==> src/rtl/riscv_pkg.sv <==
// rtl/riscv_pkg.sv - shared RISC-V constants and fetch types
package riscv_pkg;

  localparam int unsigned      XLEN             = 32;
  localparam logic [XLEN-1:0]  RESET_PC_DEFAULT = 32'h0000_0000;
  localparam logic [XLEN-1:0]  NOP              = 32'h0000_0013;

  // One fetched instruction together with the address it was fetched from.
  typedef struct packed {
    logic [XLEN-1:0] pc;
    logic [XLEN-1:0] instr;
  } fetch_entry_t;

  // Instruction addresses are word aligned; low two bits are forced to zero.
  function automatic logic [XLEN-1:0] align_pc(input logic [XLEN-1:0] pc);
    return pc & ~32'h3;
  endfunction

endpackage

==> src/rtl/if_fifo.sv <==
// rtl/if_fifo.sv - synchronous {pc, instr} queue for the fetch stage
//
// Purpose: DEPTH-entry FIFO holding fetched instructions until decode takes
// them. Push and pop may happen in the same cycle, even when full. Flush
// empties the queue and wins over push/pop.
//
// Ports:
//   clk, rst      clock, asynchronous active-low reset
//   flush_i       drop all entries
//   push_i        write push_data_i at the tail
//   push_data_i   entry to write
//   pop_i         remove the head entry
//   head_o        current head entry (undefined while count_o == 0)
//   count_o       number of valid entries, 0..DEPTH
module if_fifo
  import riscv_pkg::*;
#(
  parameter  int unsigned DEPTH = 2,
  localparam int unsigned AW    = $clog2(DEPTH),
  localparam int unsigned CW    = AW + 1
) (
  input  logic         clk,
  input  logic         rst,
  input  logic         flush_i,
  input  logic         push_i,
  input  fetch_entry_t push_data_i,
  input  logic         pop_i,
  output fetch_entry_t head_o,
  output logic [CW-1:0] count_o
);

  localparam logic [CW-1:0] FULL = DEPTH[CW-1:0];

  fetch_entry_t  mem_q [DEPTH];
  logic [AW-1:0] wr_ptr_q, wr_ptr_d;
  logic [AW-1:0] rd_ptr_q, rd_ptr_d;
  logic [CW-1:0] count_q, count_d;
  logic          do_push;
  logic          do_pop;

  assign do_pop  = pop_i && (count_q != '0);
  // A full queue still accepts a push when the head leaves in the same cycle.
  assign do_push = push_i && ((count_q != FULL) || do_pop);

  always_comb begin
    wr_ptr_d = wr_ptr_q;
    rd_ptr_d = rd_ptr_q;
    count_d  = count_q;
    if (flush_i) begin
      wr_ptr_d = '0;
      rd_ptr_d = '0;
      count_d  = '0;
    end else begin
      if (do_push) wr_ptr_d = wr_ptr_q + AW'(1);
      if (do_pop)  rd_ptr_d = rd_ptr_q + AW'(1);
      count_d = count_q + CW'(do_push) - CW'(do_pop);
    end
  end

  always_ff @(posedge clk or negedge rst) begin
    if (!rst) begin
      wr_ptr_q <= '0;
      rd_ptr_q <= '0;
      count_q  <= '0;
    end else begin
      wr_ptr_q <= wr_ptr_d;
      rd_ptr_q <= rd_ptr_d;
      count_q  <= count_d;
    end
  end

  always_ff @(posedge clk) begin
    if (do_push && !flush_i) mem_q[wr_ptr_q] <= push_data_i;
  end

  assign head_o  = mem_q[rd_ptr_q];
  assign count_o = count_q;

endmodule

==> src/rtl/if_stage.sv <==
// rtl/if_stage.sv - instruction fetch stage with credit-based queue
//
// Purpose: issues sequential instruction fetches, queues returned words with
// their addresses, presents them to decode, and handles redirects by
// flushing the queue and discarding responses still in flight.
//
// Ports:
//   clk, rst                          clock, asynchronous active-low reset
//   imem_req_valid/ready/addr         fetch request handshake and address
//   imem_rsp_valid/data               in-order instruction responses
//   redirect_valid/pc                 branch/jump redirect from execute
//   out_valid/ready/pc/instr          instruction stream to decode
//   pc_current                        next fetch address
module if_stage
  import riscv_pkg::*;
#(
  parameter logic [XLEN-1:0] RESET_PC = RESET_PC_DEFAULT,
  parameter int unsigned     DEPTH    = 2
) (
  input  logic            clk,
  input  logic            rst,
  output logic            imem_req_valid,
  input  logic            imem_req_ready,
  output logic [XLEN-1:0] imem_req_addr,
  input  logic            imem_rsp_valid,
  input  logic [XLEN-1:0] imem_rsp_data,
  input  logic            redirect_valid,
  input  logic [XLEN-1:0] redirect_pc,
  output logic            out_valid,
  input  logic            out_ready,
  output logic [XLEN-1:0] out_pc,
  output logic [XLEN-1:0] out_instr,
  output logic [XLEN-1:0] pc_current
);

  localparam int unsigned   CW      = $clog2(DEPTH) + 1;
  localparam logic [CW:0]   CREDITS = DEPTH[CW:0];

  logic [XLEN-1:0] fetch_pc_q, fetch_pc_d;
  // Address of the next response that will be kept. Responses return in
  // order and every stale one is discarded, so this simply follows the
  // fetch stream from the last redirect target.
  logic [XLEN-1:0] rsp_pc_q, rsp_pc_d;
  logic [CW-1:0]   inflight_q, inflight_d;
  logic [CW-1:0]   discard_q, discard_d;
  logic [CW-1:0]   fifo_count;
  logic [CW:0]     credit_used;
  logic            req_hs;
  logic            rsp_take;
  logic            push;
  logic            pop;
  fetch_entry_t    head;

  // Every outstanding request, stale or not, holds a queue slot, so a
  // returning response can never find the queue full.
  assign credit_used    = {1'b0, inflight_q} + {1'b0, fifo_count};
  assign imem_req_valid = rst && !redirect_valid && (credit_used < CREDITS);
  assign imem_req_addr  = fetch_pc_q;
  assign pc_current     = fetch_pc_q;

  assign req_hs   = imem_req_valid && imem_req_ready;
  assign rsp_take = imem_rsp_valid && (inflight_q != '0);
  assign push     = rsp_take && (discard_q == '0) && !redirect_valid;
  assign out_valid = (fifo_count != '0);
  assign pop      = out_valid && out_ready && !redirect_valid;
  assign out_pc    = out_valid ? head.pc    : '0;
  assign out_instr = out_valid ? head.instr : '0;

  always_comb begin
    fetch_pc_d = fetch_pc_q;
    rsp_pc_d   = rsp_pc_q;
    inflight_d = inflight_q + CW'(req_hs) - CW'(rsp_take);
    discard_d  = discard_q;
    if (redirect_valid) begin
      fetch_pc_d = align_pc(redirect_pc);
      rsp_pc_d   = align_pc(redirect_pc);
      // Everything still outstanding after this edge is stale, including
      // requests already marked by an earlier redirect.
      discard_d  = inflight_q - CW'(rsp_take);
    end else begin
      if (req_hs) fetch_pc_d = fetch_pc_q + 32'd4;
      if (push)   rsp_pc_d   = rsp_pc_q + 32'd4;
      if (rsp_take && (discard_q != '0)) discard_d = discard_q - CW'(1);
    end
  end

  always_ff @(posedge clk or negedge rst) begin
    if (!rst) begin
      fetch_pc_q <= RESET_PC;
      rsp_pc_q   <= RESET_PC;
      inflight_q <= '0;
      discard_q  <= '0;
    end else begin
      fetch_pc_q <= fetch_pc_d;
      rsp_pc_q   <= rsp_pc_d;
      inflight_q <= inflight_d;
      discard_q  <= discard_d;
    end
  end

  if_fifo #(.DEPTH(DEPTH)) u_fifo (
    .clk         (clk),
    .rst         (rst),
    .flush_i     (redirect_valid),
    .push_i      (push),
    .push_data_i ('{pc: rsp_pc_q, instr: imem_rsp_data}),
    .pop_i       (pop),
    .head_o      (head),
    .count_o     (fifo_count)
  );

  // A response with nothing outstanding is a memory-side protocol error.
  rsp_without_request : assert property (
    @(posedge clk) disable iff (!rst) !(imem_rsp_valid && (inflight_q == '0))
  );

endmodule

==> config.mk <==
export PLATFORM = ihp-sg13g2
export DESIGN_NAME = if_stage
export DESIGN_NICKNAME = d
export VERILOG_FILES = /design/src/rtl/riscv_pkg.sv /design/src/rtl/if_fifo.sv /design/src/rtl/if_stage.sv
export SDC_FILE = /design/constraint.sdc
export NUM_CORES = 1
export LEC_CHECK = 0
export ABC_AREA = 1
export ABC_CLOCK_PERIOD_IN_PS = 3900
export BUFFER_PORTS_ARGS = -buffer_cell sg13g2_buf_1
export CAP_MARGIN = 10
export CELL_PAD_IN_SITES_DETAIL_PLACEMENT = 0
export CELL_PAD_IN_SITES_GLOBAL_PLACEMENT = 1
export CORE_MARGIN = 20
export CORE_UTILIZATION = 40
export CTS_CLUSTER_DIAMETER = 120
export DETAILED_ROUTE_END_ITERATION = 12
export HOLD_SLACK_MARGIN = 0.08
export PLACE_DENSITY_LB_ADDON = 0.1
export SLEW_MARGIN = 25
export SYNTH_ARGS = -nofsm -noshare
export SYNTH_HDL_FRONTEND = slang
export SYNTH_SLANG_ARGS = --single-unit
==> constraint.sdc <==
create_clock -name clk -period 3.9 [get_ports clk]
set_clock_uncertainty 0.1 [all_clocks]
set_input_delay 0.195 -clock clk [delete_from_list [all_inputs] [get_ports clk]]
set_output_delay 0.195 -clock clk [all_outputs]
set_load 0.01 [all_outputs]
==> ihp-sg13g2_excerpts/config.mk <==
# Excerpt of ihp-sg13g2/config.mk
# A value set with ?= is a default, which the design's own settings replace.
export DONT_USE_CELLS += \
sg13g2_lgcp_1 \
sg13g2_sighold \
sg13g2_slgcp_1 \
sg13g2_dfrbp_2
export CORE_MARGIN ?= 17.5
export PLACE_DENSITY ?= 0.65
export MIN_ROUTING_LAYER    ?= Metal2
export MAX_ROUTING_LAYER    ?= Metal5
==> ihp-sg13g2_excerpts/tech.lef <==
# Excerpt of ihp-sg13g2/lef/sg13g2_tech.lef
LAYER Metal2
  TYPE ROUTING ;
  DIRECTION VERTICAL ;
  PITCH 0.48 ;
  WIDTH 0.20 ;
END Metal2
LAYER Metal3
  TYPE ROUTING ;
  DIRECTION HORIZONTAL ;
  PITCH 0.42 ;
  WIDTH 0.20 ;
END Metal3
LAYER Metal4
  TYPE ROUTING ;
  DIRECTION VERTICAL ;
  PITCH 0.48 ;
  WIDTH 0.20 ;
END Metal4
LAYER Metal5
  TYPE ROUTING ;
  DIRECTION HORIZONTAL ;
  PITCH 0.42 ;
  WIDTH 0.20 ;
END Metal5
# Excerpt of ihp-sg13g2/lef/sg13g2_stdcell.lef
SITE CoreSite
  CLASS CORE ;
  SIZE 0.48 BY 3.78 ;
END CoreSite
==> ihp-sg13g2_excerpts/setRC.tcl <==
# Excerpt of ihp-sg13g2/setRC.tcl
# kohm/um and pF/um, for estimates until the routed wires are extracted.
set_layer_rc -layer Metal2 -resistance 2.53519E-03 -capacitance 1.69121E-04
set_layer_rc -layer Metal3 -resistance 1.54329E-03 -capacitance 1.82832E-04
set_layer_rc -layer Metal4 -resistance 6.31424E-04 -capacitance 1.66454E-04
set_layer_rc -layer Metal5 -resistance 6.84051E-04 -capacitance 8.57431E-05
set_wire_rc -signal -resistance 2.07259E-03 -capacitance 1.73072E-04
set_wire_rc -clock -resistance 2.48603E-03 -capacitance 1.44812E-04
==> ihp-sg13g2_excerpts/cells.lib <==
/* Parts of the Liberty data used for synthesis and timing (excerpt, values as in the source). It
   holds, for a selection of cell families, the type with the most instances after synthesis of the
   first run. It also covers part of the worst setup path after synthesis of the first run. Some of
   that path's arcs have their delay table, with only the index points near the path's slews and
   loads. Other cells, attributes and tables are omitted. */
/* ihp-sg13g2/lib/sg13g2_stdcell_typ_1p20V_25C.lib */
library (sg13g2_stdcell_typ_1p20V_25C) {
  delay_model : table_lookup;
  capacitive_load_unit (1,pf);
  leakage_power_unit : "1pW";
  time_unit : "1ns";
  voltage_unit : "1V";
  input_threshold_pct_fall : 50;
  input_threshold_pct_rise : 50;
  nom_temperature : 25;
  nom_voltage : 1.2;
  output_threshold_pct_fall : 50;
  output_threshold_pct_rise : 50;
  slew_lower_threshold_pct_fall : 20;
  slew_lower_threshold_pct_rise : 20;
  slew_upper_threshold_pct_fall : 80;
  slew_upper_threshold_pct_rise : 80;
  operating_conditions (sg13g2_stdcell_typ_1p20V_25C) {
    process : 1;
    temperature : 25;
    voltage : 1.2;
  }
  lu_table_template (TIMING_DELAY_7x7ds1) {
    variable_1 : input_net_transition;
    variable_2 : total_output_net_capacitance;
  }
  cell (sg13g2_buf_2) {
    area : 9.072;
    pin (X) {
      direction : "output";
      function : "A";
      timing () {
        related_pin : "A";
        timing_sense : positive_unate;
        timing_type : combinational;
        cell_fall (TIMING_DELAY_7x7ds1) {
          index_1 ("0.0186, 0.0966");
          index_2 ("0.001, 0.0468");
          values ( \
            "0.0610477, 0.122568", \
            "0.0973287, 0.160149" \
          );
        }
      }
    }
    pin (A) {
      direction : "input";
      capacitance : 0.00261926;
      rise_capacitance : 0.002663;
      fall_capacitance : 0.00257552;
    }
  }
  cell (sg13g2_dfrbpq_1) {
    area : 48.9888;
    cell_leakage_power : 510.516;
    pin (Q) {
      direction : "output";
      function : "IQ";
      timing () {
        related_pin : "CLK";
        timing_sense : non_unate;
        timing_type : rising_edge;
        cell_rise (TIMING_DELAY_7x7ds1) {
          index_1 ("0.0186, 0.0966");
          index_2 ("0.0234, 0.039");
          values ( \
            "0.221556, 0.264872", \
            "0.259702, 0.303134" \
          );
        }
      }
    }
    pin (CLK) {
      direction : "input";
      capacitance : 0.00276968;
      rise_capacitance : 0.00296935;
      fall_capacitance : 0.00253673;
    }
    pin (D) {
      direction : "input";
      capacitance : 0.00141962;
      rise_capacitance : 0.00140953;
      fall_capacitance : 0.00142972;
    }
    pin (RESET_B) {
      direction : "input";
      capacitance : 0.00508666;
      rise_capacitance : 0.00509659;
      fall_capacitance : 0.00507838;
    }
    ff (IQ,IQN) {
      clear : "RESET_B'";
      clocked_on : "CLK";
      next_state : "D";
    }
  }
  cell (sg13g2_inv_1) {
    area : 5.4432;
    cell_leakage_power : 63.0032;
    pin (Y) {
      direction : "output";
      function : "!(A)";
    }
    pin (A) {
      direction : "input";
      capacitance : 0.00286745;
      rise_capacitance : 0.0029192;
      fall_capacitance : 0.00281571;
    }
  }
  cell (sg13g2_nand2_1) {
    area : 7.2576;
    cell_leakage_power : 81.2456;
    pin (Y) {
      direction : "output";
      function : "!(A*B)";
    }
    pin (A) {
      direction : "input";
      capacitance : 0.00288593;
      rise_capacitance : 0.00292764;
      fall_capacitance : 0.00284422;
    }
    pin (B) {
      direction : "input";
      capacitance : 0.00297812;
      rise_capacitance : 0.00309603;
      fall_capacitance : 0.0028602;
    }
  }
  cell (sg13g2_nand3_1) {
    area : 9.072;
    pin (Y) {
      direction : "output";
      function : "!(A*B*C)";
      timing () {
        related_pin : "A";
        timing_sense : negative_unate;
        timing_type : combinational;
        cell_fall (TIMING_DELAY_7x7ds1) {
          index_1 ("0.0186, 0.0966");
          index_2 ("0.001, 0.0234, 0.039");
          values ( \
            "0.0439296, 0.180243, 0.273306", \
            "0.0694206, 0.217081, 0.310674" \
          );
        }
      }
    }
    pin (A) {
      direction : "input";
      capacitance : 0.00287977;
      rise_capacitance : 0.00291574;
      fall_capacitance : 0.0028438;
    }
    pin (B) {
      direction : "input";
      capacitance : 0.00300949;
      rise_capacitance : 0.00311491;
      fall_capacitance : 0.00290407;
    }
    pin (C) {
      direction : "input";
      capacitance : 0.00297917;
      rise_capacitance : 0.00310025;
      fall_capacitance : 0.00285809;
    }
  }
  cell (sg13g2_nand4_1) {
    area : 10.8864;
    pin (Y) {
      direction : "output";
      function : "!(A*B*C*D)";
      timing () {
        related_pin : "A";
        timing_sense : negative_unate;
        timing_type : combinational;
        cell_fall (TIMING_DELAY_7x7ds1) {
          index_1 ("0.0186, 0.0966, 0.174");
          index_2 ("0.001, 0.0234");
          values ( \
            "0.0571422, 0.23621", \
            "0.0832838, 0.269501", \
            "0.101703, 0.302745" \
          );
        }
      }
    }
    pin (A) {
      direction : "input";
      capacitance : 0.00287103;
      rise_capacitance : 0.00290247;
      fall_capacitance : 0.00283958;
    }
    pin (B) {
      direction : "input";
      capacitance : 0.00301034;
      rise_capacitance : 0.00310698;
      fall_capacitance : 0.00291369;
    }
    pin (C) {
      direction : "input";
      capacitance : 0.00302907;
      rise_capacitance : 0.00313842;
      fall_capacitance : 0.00291972;
    }
    pin (D) {
      direction : "input";
      capacitance : 0.00299934;
      rise_capacitance : 0.00312127;
      fall_capacitance : 0.00287742;
    }
  }
  cell (sg13g2_nor2_1) {
    area : 7.2576;
    pin (Y) {
      direction : "output";
      function : "!(A+B)";
      timing () {
        related_pin : "B";
        timing_sense : negative_unate;
        timing_type : combinational;
        cell_rise (TIMING_DELAY_7x7ds1) {
          index_1 ("0.0186, 0.0966, 0.174");
          index_2 ("0.001, 0.0234");
          values ( \
            "0.0354437, 0.167884", \
            "0.0583183, 0.203188", \
            "0.0706742, 0.236449" \
          );
        }
      }
    }
    pin (A) {
      direction : "input";
      capacitance : 0.00304068;
      rise_capacitance : 0.00301218;
      fall_capacitance : 0.00306918;
    }
    pin (B) {
      direction : "input";
      capacitance : 0.00291906;
      rise_capacitance : 0.00299277;
      fall_capacitance : 0.00284534;
    }
  }
  cell (sg13g2_nor3_1) {
    area : 9.072;
    pin (Y) {
      direction : "output";
      function : "!(A+B+C)";
      timing () {
        related_pin : "C";
        timing_sense : negative_unate;
        timing_type : combinational;
        cell_rise (TIMING_DELAY_7x7ds1) {
          index_1 ("0.0186, 0.0966, 0.174");
          index_2 ("0.001, 0.0234");
          values ( \
            "0.05497, 0.255903", \
            "0.079928, 0.28532", \
            "0.0963977, 0.315647" \
          );
        }
      }
    }
    pin (A) {
      direction : "input";
      capacitance : 0.00301098;
      rise_capacitance : 0.00297013;
      fall_capacitance : 0.00305182;
    }
    pin (B) {
      direction : "input";
      capacitance : 0.00302226;
      rise_capacitance : 0.00301265;
      fall_capacitance : 0.00303188;
    }
    pin (C) {
      direction : "input";
      capacitance : 0.00289876;
      rise_capacitance : 0.00297618;
      fall_capacitance : 0.00282134;
    }
  }
  cell (sg13g2_nor3_2) {
    area : 16.3296;
    pin (Y) {
      direction : "output";
      function : "!(A+B+C)";
      timing () {
        related_pin : "C";
        timing_sense : negative_unate;
        timing_type : combinational;
        cell_rise (TIMING_DELAY_7x7ds1) {
          index_1 ("0.0966, 0.174");
          index_2 ("0.001, 0.0468");
          values ( \
            "0.0695274, 0.282839", \
            "0.0837911, 0.313448" \
          );
        }
      }
    }
    pin (A) {
      direction : "input";
      capacitance : 0.00575969;
      rise_capacitance : 0.00569391;
      fall_capacitance : 0.00582547;
    }
    pin (B) {
      direction : "input";
      capacitance : 0.0057518;
      rise_capacitance : 0.00575015;
      fall_capacitance : 0.00575344;
    }
    pin (C) {
      direction : "input";
      capacitance : 0.00557185;
      rise_capacitance : 0.00574315;
      fall_capacitance : 0.00540054;
    }
  }
  cell (sg13g2_o21ai_1) {
    area : 9.072;
    cell_leakage_power : 126.64;
    pin (Y) {
      direction : "output";
      function : "!((A1+A2)*B1)";
    }
    pin (A1) {
      direction : "input";
      capacitance : 0.00337155;
      rise_capacitance : 0.00346418;
      fall_capacitance : 0.00327892;
    }
    pin (A2) {
      direction : "input";
      capacitance : 0.0033406;
      rise_capacitance : 0.00352754;
      fall_capacitance : 0.00315366;
    }
    pin (B1) {
      direction : "input";
      capacitance : 0.00320963;
      rise_capacitance : 0.00329962;
      fall_capacitance : 0.00311964;
    }
  }
}
* Cells and area after synthesis of the first run, for the excerpt's cell types
** Instances and area
- o21ai_1 :: number 226, total area 2050.3 µm²
- nand2_1 :: number 196, total area 1422.5 µm²
- dfrbpq_1 :: number 192, total area 9405.8 µm²
- inv_1 :: number 168, total area 914.5 µm²
- nand3_1 :: number 47, total area 426.4 µm²
- nor2_1 :: number 20, total area 145.2 µm²
- nand4_1 :: number 10, total area 108.9 µm²
- nor3_1 :: number 8, total area 72.6 µm²
- nor3_2 :: number 6, total area 98.0 µm²
- buf_2 :: number 1, total area 9.1 µm²
- other types (19) :: number 295, total area 2714.4 µm²
- all cells :: number 1169, total area 17367.5 µm²

* Slew, load and delay along the worst setup path after synthesis of the first run
OpenSTA, ideal clock, no wires.
** Launch
- Path type :: reg2reg
- Clock arrival at the launching flip-flop :: 0.0000 ns
** Arc by arc
- dfrbpq_1 :: timing arc CLK->Q, edge in and out rise->rise, input slew 0.0000 ns, fanout 5, load 0.0236 pF, cell delay 0.2130 ns, output arrival 0.2130 ns
- nand2_2 :: timing arc B->Y, edge in and out rise->fall, input slew 0.1040 ns, fanout 3, load 0.0113 pF, cell delay 0.0844 ns, output arrival 0.2975 ns
- nor2b_2 :: timing arc A->Y, edge in and out fall->rise, input slew 0.0599 ns, fanout 3, load 0.0103 pF, cell delay 0.0708 ns, output arrival 0.3683 ns
- nand2_1 :: timing arc A->Y, edge in and out rise->fall, input slew 0.0668 ns, fanout 2, load 0.0079 pF, cell delay 0.0768 ns, output arrival 0.4451 ns
- nor2b_1 :: timing arc A->Y, edge in and out fall->rise, input slew 0.0650 ns, fanout 2, load 0.0080 pF, cell delay 0.0930 ns, output arrival 0.5381 ns
- nand2_1 :: timing arc A->Y, edge in and out rise->fall, input slew 0.0914 ns, fanout 2, load 0.0105 pF, cell delay 0.0988 ns, output arrival 0.6369 ns
- nor2_2 :: timing arc B->Y, edge in and out fall->rise, input slew 0.0812 ns, fanout 2, load 0.0080 pF, cell delay 0.0724 ns, output arrival 0.7092 ns
- nand2_1 :: timing arc A->Y, edge in and out rise->fall, input slew 0.0615 ns, fanout 2, load 0.0105 pF, cell delay 0.0870 ns, output arrival 0.7962 ns
- nor2_2 :: timing arc B->Y, edge in and out fall->rise, input slew 0.0785 ns, fanout 4, load 0.0139 pF, cell delay 0.0921 ns, output arrival 0.8884 ns
- nand4_1 :: timing arc A->Y, edge in and out rise->fall, input slew 0.0830 ns, fanout 2, load 0.0079 pF, cell delay 0.1358 ns, output arrival 1.0242 ns
- nor2_1 :: timing arc B->Y, edge in and out fall->rise, input slew 0.1328 ns, fanout 2, load 0.0080 pF, cell delay 0.1127 ns, output arrival 1.1369 ns
- nand2_1 :: timing arc A->Y, edge in and out rise->fall, input slew 0.1017 ns, fanout 2, load 0.0105 pF, cell delay 0.1023 ns, output arrival 1.2392 ns
- nor2_2 :: timing arc B->Y, edge in and out fall->rise, input slew 0.0830 ns, fanout 3, load 0.0088 pF, cell delay 0.0757 ns, output arrival 1.3149 ns
- nand3_1 :: timing arc A->Y, edge in and out rise->fall, input slew 0.0648 ns, fanout 3, load 0.0136 pF, cell delay 0.1396 ns, output arrival 1.4545 ns
- nor3_2 :: timing arc C->Y, edge in and out fall->rise, input slew 0.1400 ns, fanout 5, load 0.0140 pF, cell delay 0.1407 ns, output arrival 1.5952 ns
- nand4_1 :: timing arc A->Y, edge in and out rise->fall, input slew 0.1377 ns, fanout 3, load 0.0134 pF, cell delay 0.2000 ns, output arrival 1.7953 ns
- nor2_2 :: timing arc B->Y, edge in and out fall->rise, input slew 0.1906 ns, fanout 3, load 0.0116 pF, cell delay 0.1122 ns, output arrival 1.9075 ns
- nand3_1 :: timing arc A->Y, edge in and out rise->fall, input slew 0.0936 ns, fanout 1, load 0.0026 pF, cell delay 0.0788 ns, output arrival 1.9863 ns
- buf_2 :: timing arc A->X, edge in and out fall->fall, input slew 0.0599 ns, fanout 5, load 0.0171 pF, cell delay 0.1021 ns, output arrival 2.0884 ns
- nor3_1 :: timing arc C->Y, edge in and out fall->rise, input slew 0.0401 ns, fanout 1, load 0.0029 pF, cell delay 0.0791 ns, output arrival 2.1675 ns
- nand3_1 :: timing arc A->Y, edge in and out rise->fall, input slew 0.0846 ns, fanout 1, load 0.0029 pF, cell delay 0.0776 ns, output arrival 2.2451 ns
- nand2_1 :: timing arc B->Y, edge in and out fall->rise, input slew 0.0600 ns, fanout 1, load 0.0029 pF, cell delay 0.0464 ns, output arrival 2.2916 ns
- nand2_1 :: timing arc A->Y, edge in and out rise->fall, input slew 0.0338 ns, fanout 1, load 0.0014 pF, cell delay 0.0364 ns, output arrival 2.3280 ns
** End of the path
- Arrival time :: 2.3280 ns
- Required time :: 3.6796 ns
- Path slack :: 1.3516 ns

==> metrics, run 1 <==
max-fanout violation count 1; Synth Instances 1169; Final period util between 70% and 80%; wire per inst approximately 22 µm; GR Util All Layers 7.68%; Critical Path RT 4050 ps; CP max FO 5; antenna-violating nets left 0; Post-DP HPWL approximately 28 mm; max-slew violations 0; CP endpoint kind register; Worst Path Buf+Inv 0; cts hold-fix bufs a little under 70; failing checks fanout limit; Cell Int Power between 0.005 and 0.006 W; Synth Warn # 1; Critical Path Start Type register; Place WS 878 ps; Avg Inst Size Synth 14.9 µm²; Initial Util 40.9%; die height 248 µm; switch share 21.5%; Max Cap Violations 0; first-pass GRT wire length 56.8 mm; diode count 0; H-tree Lvls 5; Final nets 1682; final setup violation count 0; outcome finished with violations; cell leakage power 1370 nW; CTS clk-pin slew, worst paths 30 ps; clk sinks about 190; Clock Power Share 28.3%; Main synth FF type dfrbpq_1; sequential share of power 57.3%; Crit Path Class register to register; TritonCTS Buffers 49; port bufs 191; RSZ-0062 raised after global routing no; Worst-Skew Late Latency between 300 and 400 ps; Slew @ Worst Pin 293 ps; post-route cell area 22300 µm²; final setup TNS 0 ps; net switching power 0.00139 W; Power per Cell Area 289 nW/µm²; Area growth syn-to-layout 28.6%; Core Util, Final between 50% and 60%; gp weighted congestion 0.561; final setup margin 841 ps; post-route DRC violation count 0; CP dominant cell by count nand2_1; Top Ports 200; Critical Path AT 3210 ps; Max IR drop VDD 0.00862 V; CTS tree built; Post-DP Area 19700 µm²; chip width 248 µm; Synth cell types 29; # placed instances 1492; vias in the first global route 9189; endpoints failing hold 0; grt ovf 0; post-layout min period 3060 ps; register area share after synthesis 54.2%; post-CTS sizing 0; largest net degree at the start of global routing 17; post-DR vias/cell 5.32; clock root buffer buf_8; Core Rows 54; Post-Synthesis Cell Area 17400 µm²; die area 61700 µm²; n_taps 0; Cell Chain, Critical Path nand2_2 > nor2b_2 > nand2_1 > nor2b_1 > nand2_1 > nor2_2 > nand2_1 > nor2_2 > nand4_1 > nor2_1 > nand2_1 > nor2_2 > nand3_1 > nor3_2 > nand4_1 > nor2_2 > nand3_1 > nor3_1 > nand3_1 > nand2_1 > nand2_1; Pre-Repair DR Iteration Count 4; initial antenna violation count 0; Crit-path slowest cell nand4_1; non-filler cells, final around 1.6k; Setup Buffers After CTS 0; drt total wl 35.9 mm; Iter 0 DRT Violations 258; vias about 8.6k; Max clock buf depth 3; worst min path class register to register; synthesized flop and latch total 192; CP max stage delay roughly 250 ps; core region area 42400 µm²; fmax 0.327 GHz; relative slew slack 88.3%; share of layout cells above drive strength 1 roughly 4%; crit-path leading delay family simple AND/OR/NAND/NOR gates; Gate power share about 14%
[logic make-up (layout without fill, tap and decap cells)]
logic type / after synthesis / in the layout / synth area share, %
AO/OA/AOI/OAI: 372 / 372 / 20.0
AND/OR/NAND/NOR: 307 / 307 / 14.3
buffers and inverters: 276 / 589 / 9.83
flip-flops: 192 / 192 / 54.2
XOR/XNOR: 20 / 20 / 1.67
other: 2 / 130 / 0.0836
[through the flow]
stage / total power, W / hold slack [ps]
after floorplan: 0.00429 / 168
after global placement: 0.00459 / 177
after detailed placement: 0.00461 / 181
after CTS: 0.00651 / 190
after global routing: 0.00677 / 198
final: 0.00645 / 185
[power by group through the flow]
stage,sequential [W],clock (W),combinational [W]
CTS,0.00370,0.00186,0.000946
finish,0.00369,0.00183,0.000930
floorplan,0.00367,0,0.000616
detailed placement,0.00372,0,0.000895
global route,0.00374,0.00195,0.00108
global placement,0.00371,0,0.000882
[worst min-delay path, stage by stage (launching register included)]
cell      delay (ps)
dfrbpq_1         170
nand2_1           40
o21ai_1           40
[Yosys cell counts (2+ instances only)]
library cell,instances,area [µm²]
a21oi_1,96,871
nor3_1,8,72.6
buf_1,106,769
nor3_2,6,98.0
inv_1,168,914
nor2_2,4,43.5
a22oi_1,47,510
nor2_1,20,145
nand4_1,10,109
nand2_2,2,21.8
nand2b_1,8,72.6
xnor2_1,14,203
nand2_1,196,1420
dfrbpq_1,192,9410
xor2_1,6,87.1
nand3_1,47,426
a21o_1,2,25.4
o21ai_1,226,2050
[flip-flops by register name, indices dropped and copies added, names as in the netlist]
name / flops
discard_q: 2
imem_req_addr: 30
inflight_q: 2
rsp_pc_q: 30
u_fifo.count_o: 2
u_fifo.mem_q: 124
u_fifo.rd_ptr_q: 1
u_fifo.wr_ptr_q: 1
[area by class of cell]
class	instances	area, µm²
fill	2497	20100
sequential	192	9410
multi-input combinational	699	6240
timing repair buffer	372	3330
clock buffer	49	1500
tie	130	943
inverter	168	914
[path summary, 6_finish.rpt]
path	start	end	slack [ps]	cells after the start
max reg2reg	imem_req_addr[3]	imem_req_addr[31]	840	21
max	imem_req_addr[3]	imem_req_addr[31]	840	21
max in group asynchronous	rst	rsp_pc_q[21]	2330	6
min in group asynchronous	rst	imem_req_addr[8]	370	2
min reg2reg	u_fifo.mem_q[1][13]	u_fifo.mem_q[1][13]	190	2
min	u_fifo.mem_q[1][13]	u_fifo.mem_q[1][13]	190	2
[routing by layer]
metal   track usage [%]  vias up  wire (µm)
Metal5                0        -          9
Metal4                0        2        135
Metal3             13.9       48      18200
Metal2             17.0     3791      17600
Metal1                -     4717          -
[layout by cell type (no fill, tap or decap), types with 8 or more instances in the layout]
| master | netlist | layout |
|---|---|---|
| nand2b_1 | 8 | 8 |
| xnor2_1 | 14 | 14 |
| nand2_1 | 196 | 196 |
| a22oi_1 | 47 | 47 |
| nor3_1 | 8 | 8 |
| buf_16 | 0 | 16 |
| tiehi | 1 | 124 |
| dlygate4sd3_1 | 0 | 69 |
| o21ai_1 | 226 | 226 |
| inv_1 | 168 | 168 |
| dfrbpq_1 | 192 | 192 |
| nand3_1 | 47 | 47 |
| buf_1 | 106 | 303 |
| a21oi_1 | 96 | 96 |
| nor2_1 | 20 | 20 |
| nand4_1 | 10 | 10 |
| buf_8 | 0 | 33 |
(Power assumes the default switching activity.)
==> run 2, diff against run 1 <==
Settings changed: ABC_CLOCK_PERIOD_IN_PS 3900 to 2800, CORE_UTILIZATION 40 to 39.
Clock period 3.9 ns to 2.8 ns, I/O delays scaled along.
==> metrics, run 2 (synthesis results as in run 1) <==
final setup violation count 0 (unchanged); Pre-Repair DR Iteration Count 4 (unchanged); CP endpoint kind register; Final period util 90.4% (+12 points); Clock Power Share 28.2% (about the same); max-slew violations 0 (unchanged); net switching power 0.00193 W (+39%); Reg-to-Reg Start imem_req_addr[2]; diode count 0 (unchanged); Area growth syn-to-layout 29.0%; Max clock buf depth 3 (unchanged); CP max FO 5 (unchanged); Worst-Skew Late Latency 370 ps (about the same); commonest non-fill, non-tap cell in the layout buf_1; Critical Path AT 2680 ps (-530 ps); wire per inst 22.5 µm (+1.2%); Metal3 WL 18.6 mm (+2.6%); relative slew slack 77.7% (-11 points); largest net degree at the start of global routing 17 (unchanged); post-DR vias/cell 5.29 (-0.54%); Critical Path Source imem_req_addr[2]; critical hold path startpoint rst; outcome finished with violations; first-pass GRT wire length 57.7 mm (+1.7%); Metal4 wire len 76 µm (-44%); worst hold slack 89.7 ps (-95.3 ps); clk sinks 192 (unchanged); Crit Path Class register to register; Max Cap Violations 0 (unchanged); CTS clk-pin slew, worst paths 30 ps (about the same); H-tree Lvls 5 (unchanged); Power per Cell Area 401 nW/µm² (+39%); fmax 0.395 GHz (+21%); failing checks fanout limit; commonest cells after routing, fill and taps aside buf_1, o21ai_1, nand2_1; drt total wl 36.5 mm (+1.7%); sequential share of power 57.4% (about the same); switch share 21.5% (about the same); max-fanout violation count 1 (unchanged); Critical Path Start Type register; CTS tree built; chip width 251 µm (+1.1%); Iter 0 DRT Violations 266 (+3.1%); Post-DP HPWL 28.4 mm (+2.8%); Critical Path RT 2950 ps (-1100 ps); Initial Util 39.6% (-1.3 points); final setup TNS 0 ps (unchanged); capturing point of the worst reg2reg path imem_req_addr[29]; Slew @ Worst Pin 559 ps (+267 ps); share of layout cells above drive strength 1 4.76% (+0.85 points); gp weighted congestion 0.559 (-0.34%); initial antenna violation count 0 (unchanged); worst min path class primary input to register; max reg flops 124 (unchanged); vias 8554 (-0.047%); core region area 43800 µm² (+3.3%); die height 251 µm (+1.1%); Most flops, register u_fifo.mem_q; die area 63000 µm² (+2.1%); Worst Hold Path EP imem_req_addr[13]; port bufs 191 (unchanged); Final nets 1690 (+0.48%); Reg2Reg Setup Slack 270 ps (-570 ps); clock root buffer buf_8; Cell Int Power 0.00705 W (+39%); Metal2 Wirelength 17.8 mm (+1.2%); antenna-violating nets left 0 (unchanged); n_taps 0 (unchanged); GR Util All Layers 7.73% (+0.059 points); Gate power share 14.4% (about the same); endpoints failing hold 0 (unchanged); post-layout min period 2530 ps (-528 ps); vias in the first global route 9284 (+1.0%); post-route DRC violation count 0 (unchanged); worst r2r path cells 22 (+4.8%); Top Ports 200 (unchanged); Max IR drop VDD 0.0109 V (+26%); RSZ-0062 raised after global routing no; TritonCTS Buffers 49 (unchanged); Hold Path Cell Cnt 5 (+3); cell leakage power 1440 nW (+5.7%); Core Rows 55 (+1.9%); grt ovf 0 (unchanged)
## run 2: changes by cell type in the layout (fill, tap and decap cells not counted), moves of 2 or more
cell	before	now
buf_2	0	5
buf_4	0	2
buf_1	303	307
nand2_1	196	192
dlygate4sd3_1	69	66
nand2_2	2	6
## run 2: worst max-delay path by stage
stage / to / cells past startpoint / slack [ps]
global placement: imem_req_addr[30] / 22 / 160
finish: imem_req_addr[29] / 22 / 270
global route: imem_req_addr[30] / 22 / 10
detailed placement: imem_req_addr[30] / 22 / 100
floorplan: imem_req_addr[31] / 22 / 250
CTS: imem_req_addr[30] / 22 / 80
## run 2: worst max-delay path, cell delays in order, from the launching register on
cell,delay (ps)
dfrbpq_1,230
nand2_2,90
nor2b_2,90
nand2_2,70
nor2b_2,80
nand2_2,70
nor2_2,80
nand2_2,80
nor2_2,100
nand4_1,190
nor2_2,110
nand2_2,70
nor2_2,70
nand3_1,110
nor3_2,110
nand4_1,160
nor2_2,120
nand2_2,80
nor2_1,90
nand3_1,130
buf_1,90
nand3_1,40
nand2_1,50
## run 2: repair_timing
item,4_1_cts,5_1_grt
gates resized for setup,0,7
hold buffers,66,0
setup buffers,0,4
hold endpoints to repair,130,0
setup endpoints to repair,0,8
## run 2: power by group through the flow
stage	Combinational (W)	Sequential, W	Clock, W
floorplan	0.000858	0.00511	0
global placement	0.00123	0.00518	0
detailed placement	0.00125	0.00519	0
CTS	0.00131	0.00516	0.00259
global route	0.00151	0.00522	0.00271
finish	0.00129	0.00516	0.00254
## run 2: metal layers
metal   GRT usage (%)  share of wire, %
Metal4              0              0.21
Metal5              0                 0
Metal3           14.4                51
Metal2           16.7                49
## run 2: layout make-up
class                   instances  area, µm²
fillers                      2607      21400
flip-flops and latches        192       9410
multi-input cells             699       6260
repair buffers                380       3380
clock buffers                  49       1500
tie cells                     130        943
inverters                     168        914
## run 2: through the flow
stage                     setup slack [ps]  util, %  power, W  instances  area, µm²
after floorplan                        252        -   0.00597       1297      18300
after global placement                 160     45.1   0.00641       1499      19800
after detailed placement              98.1     45.1   0.00644       1499      19800
after CTS                             78.2     51.0   0.00906       1614      22400
after global routing                  12.7     51.2   0.00944       1618      22400
final                                  269     51.2   0.00899       1618      22400
==> run 3, diff against run 2 <==
Settings changed: CORE_MARGIN 20 to default.
==> metrics, run 3 (synthesis results as in run 1) <==
outcome finished with violations; failing checks fanout limit; crit-path leading delay family simple AND/OR/NAND/NOR gates; max-fanout violation count 1 (unchanged); Power per Cell Area 400 nW/µm² (-0.24%); Critical Path AT 2700 ps (+20 ps); Critical Path Start Type register; post-route DRC violation count 0 (unchanged); Hold Path Cell Cnt 2 (-3); max-slew violations 0 (unchanged); Max IR drop VDD 0.0111 V (+2.2%); Final nets 1701 (+0.65%); wire per inst 22.3 µm (-1.0%); capturing point of the worst reg2reg path imem_req_addr[29]; commonest non-fill, non-tap cell in the layout buf_1; Iter 0 DRT Violations 363 (+36%); clock root buffer buf_8; die area 60500 µm² (-3.9%); Max Cap Violations 0 (unchanged); worst hold slack 184 ps (+94.3 ps); max reg flops 124 (unchanged); drt total wl 36.4 mm (-0.34%); Reg-to-Reg Start imem_req_addr[3]; Worst Path Buf+Inv 1 (unchanged); vias 8727 (+2.0%); Top Ports 200 (unchanged); post-layout min period 2550 ps (+22.4 ps); Cell Chain, Critical Path nand2_2 > nor2b_2 > nand2_2 > nor2b_2 > nand2_2 > nor2_2 > nand2_2 > nor2_2 > nand4_1 > nor2_2 > nand2_2 > nor2_2 > nand3_1 > nor3_2 > nand4_1 > nor2_2 > nand2_2 > nor2_1 > nand3_1 > buf_1 > nand3_1 > nand2_1; Post-DP HPWL 28.3 mm (-0.45%); fmax 0.392 GHz (-0.88%); H-tree Lvls 5 (unchanged); n_taps 0 (unchanged); die height 246 µm (-2.0%); initial antenna violation count 0 (unchanged); non-filler cells, final 1629 (+0.68%); Final period util 91.2% (+0.80 points); grt ovf 0 (unchanged); CTS tree built; Initial Util 39.6% (unchanged); Pre-Repair DR Iteration Count 4 (unchanged); Core Util, Final 51.4% (+0.20 points); CP dominant cell by count nand2_2; cell leakage power 1450 nW (+0.22%); largest net degree at the start of global routing 17 (unchanged); core region area 43800 µm² (unchanged); antenna-violating nets left 0 (unchanged); share of layout cells above drive strength 1 4.48% (-0.28 points); diode count 0 (unchanged); Area growth syn-to-layout 29.6%; TritonCTS Buffers 49 (unchanged); port bufs 191 (unchanged); chip width 246 µm (-2.0%); clk sinks 192 (unchanged); critical hold path startpoint u_fifo.mem_q[1][22]; CTS clk-pin slew, worst paths 30 ps (about the same); post-DR vias/cell 5.36 (+1.3%); endpoints failing hold 0 (unchanged); first-pass GRT wire length 57.9 mm (+0.30%); Critical Path RT 2950 ps (about the same); Reg2Reg Setup Slack 250 ps (-20 ps); worst min path class register to register; worst r2r path cells 22 (unchanged); Crit Path Class register to register; gp weighted congestion 0.567 (+1.4%); final setup violation count 0 (unchanged); commonest cells after routing, fill and taps aside buf_1, o21ai_1, nand2_1; CP max FO 5 (unchanged); Worst-Skew Late Latency 370 ps (about the same); Worst Hold Path EP u_fifo.mem_q[1][22]; CP max stage delay 220 ps (about the same); # placed instances 1505 (+0.40%); Crit-path slowest cell dfrbpq_1; relative slew slack 87.8% (+10 points); Max clock buf depth 3 (unchanged); GR Util All Layers 7.96% (+0.23 points); CP endpoint kind register; vias in the first global route 9325 (+0.44%); Most flops, register u_fifo.mem_q; Core Rows 55 (unchanged); Slew @ Worst Pin 306 ps (-253 ps)
-- run 3: cell types whose count changed in the layout (fill, tap and decap cells not counted) --
cell	previous run	this run
buf_4	2	0
dlygate4sd3_1	66	69
buf_1	307	319
buf_2	5	3
-- run 3: how the worst max path moves through the flow --
| stage | from | end | slack [ps] | cells past startpoint |
|---|---|---|---|---|
| after floorplan | imem_req_addr[3] | imem_req_addr[31] | 250 | 22 |
| after global placement | imem_req_addr[2] | imem_req_addr[30] | 140 | 22 |
| after detailed placement | imem_req_addr[2] | imem_req_addr[30] | 90 | 22 |
| after CTS | imem_req_addr[2] | imem_req_addr[30] | 70 | 22 |
| after global routing | imem_req_addr[3] | imem_req_addr[30] | -20 | 22 |
| final | imem_req_addr[3] | imem_req_addr[29] | 250 | 22 |
-- run 3: worst min-delay path: stages (launching register included) --
cell      delay, ps
dfrbpq_1        170
nand2_1          40
o21ai_1          40
-- run 3: where the power goes --
part           switching (W)  total (W)  internal (W)
Combinational       0.000794    0.00130      0.000508
Sequential          0.000303    0.00515       0.00485
Clock               0.000847    0.00254       0.00170
-- run 3: layout make-up --
cell class | count | area [µm²]
multi-input combinational | 699 | 6260
fill | 2582 | 21300
inverter | 168 | 914
clock buffer | 49 | 1500
sequential | 192 | 9410
tie | 130 | 943
timing repair buffer | 391 | 3470
-- run 3: timing repair --
action,in CTS,in global routing
setup endpoints to repair,0,8
hold endpoints to repair,134,0
setup buffers,0,6
resized for setup,0,7
hold buffers,69,0
-- run 3: layer usage --
layer / wire [µm] / vias up / global-route usage [%]
Metal1: - / 4760 / -
Metal4: 329 / 3 / 0
Metal5: 7 / - / 0
Metal2: 17600 / 3885 / 17.5
Metal3: 18400 / 79 / 14.6
-- run 3: metrics by stage --
stage	total power (W)	TNS (ps)	setup slack [ps]	area, µm²
6_report	0.00900	0	246	22500
5_1_grt	0.00944	-16.2	-16.2	22500
4_1_cts	0.00907	0	68.9	22400
3_5_place_dp	0.00644	0	90.9	19800
3_3_place_gp	0.00641	0	144	19800
2_1_floorplan	0.00597	0	252	18300
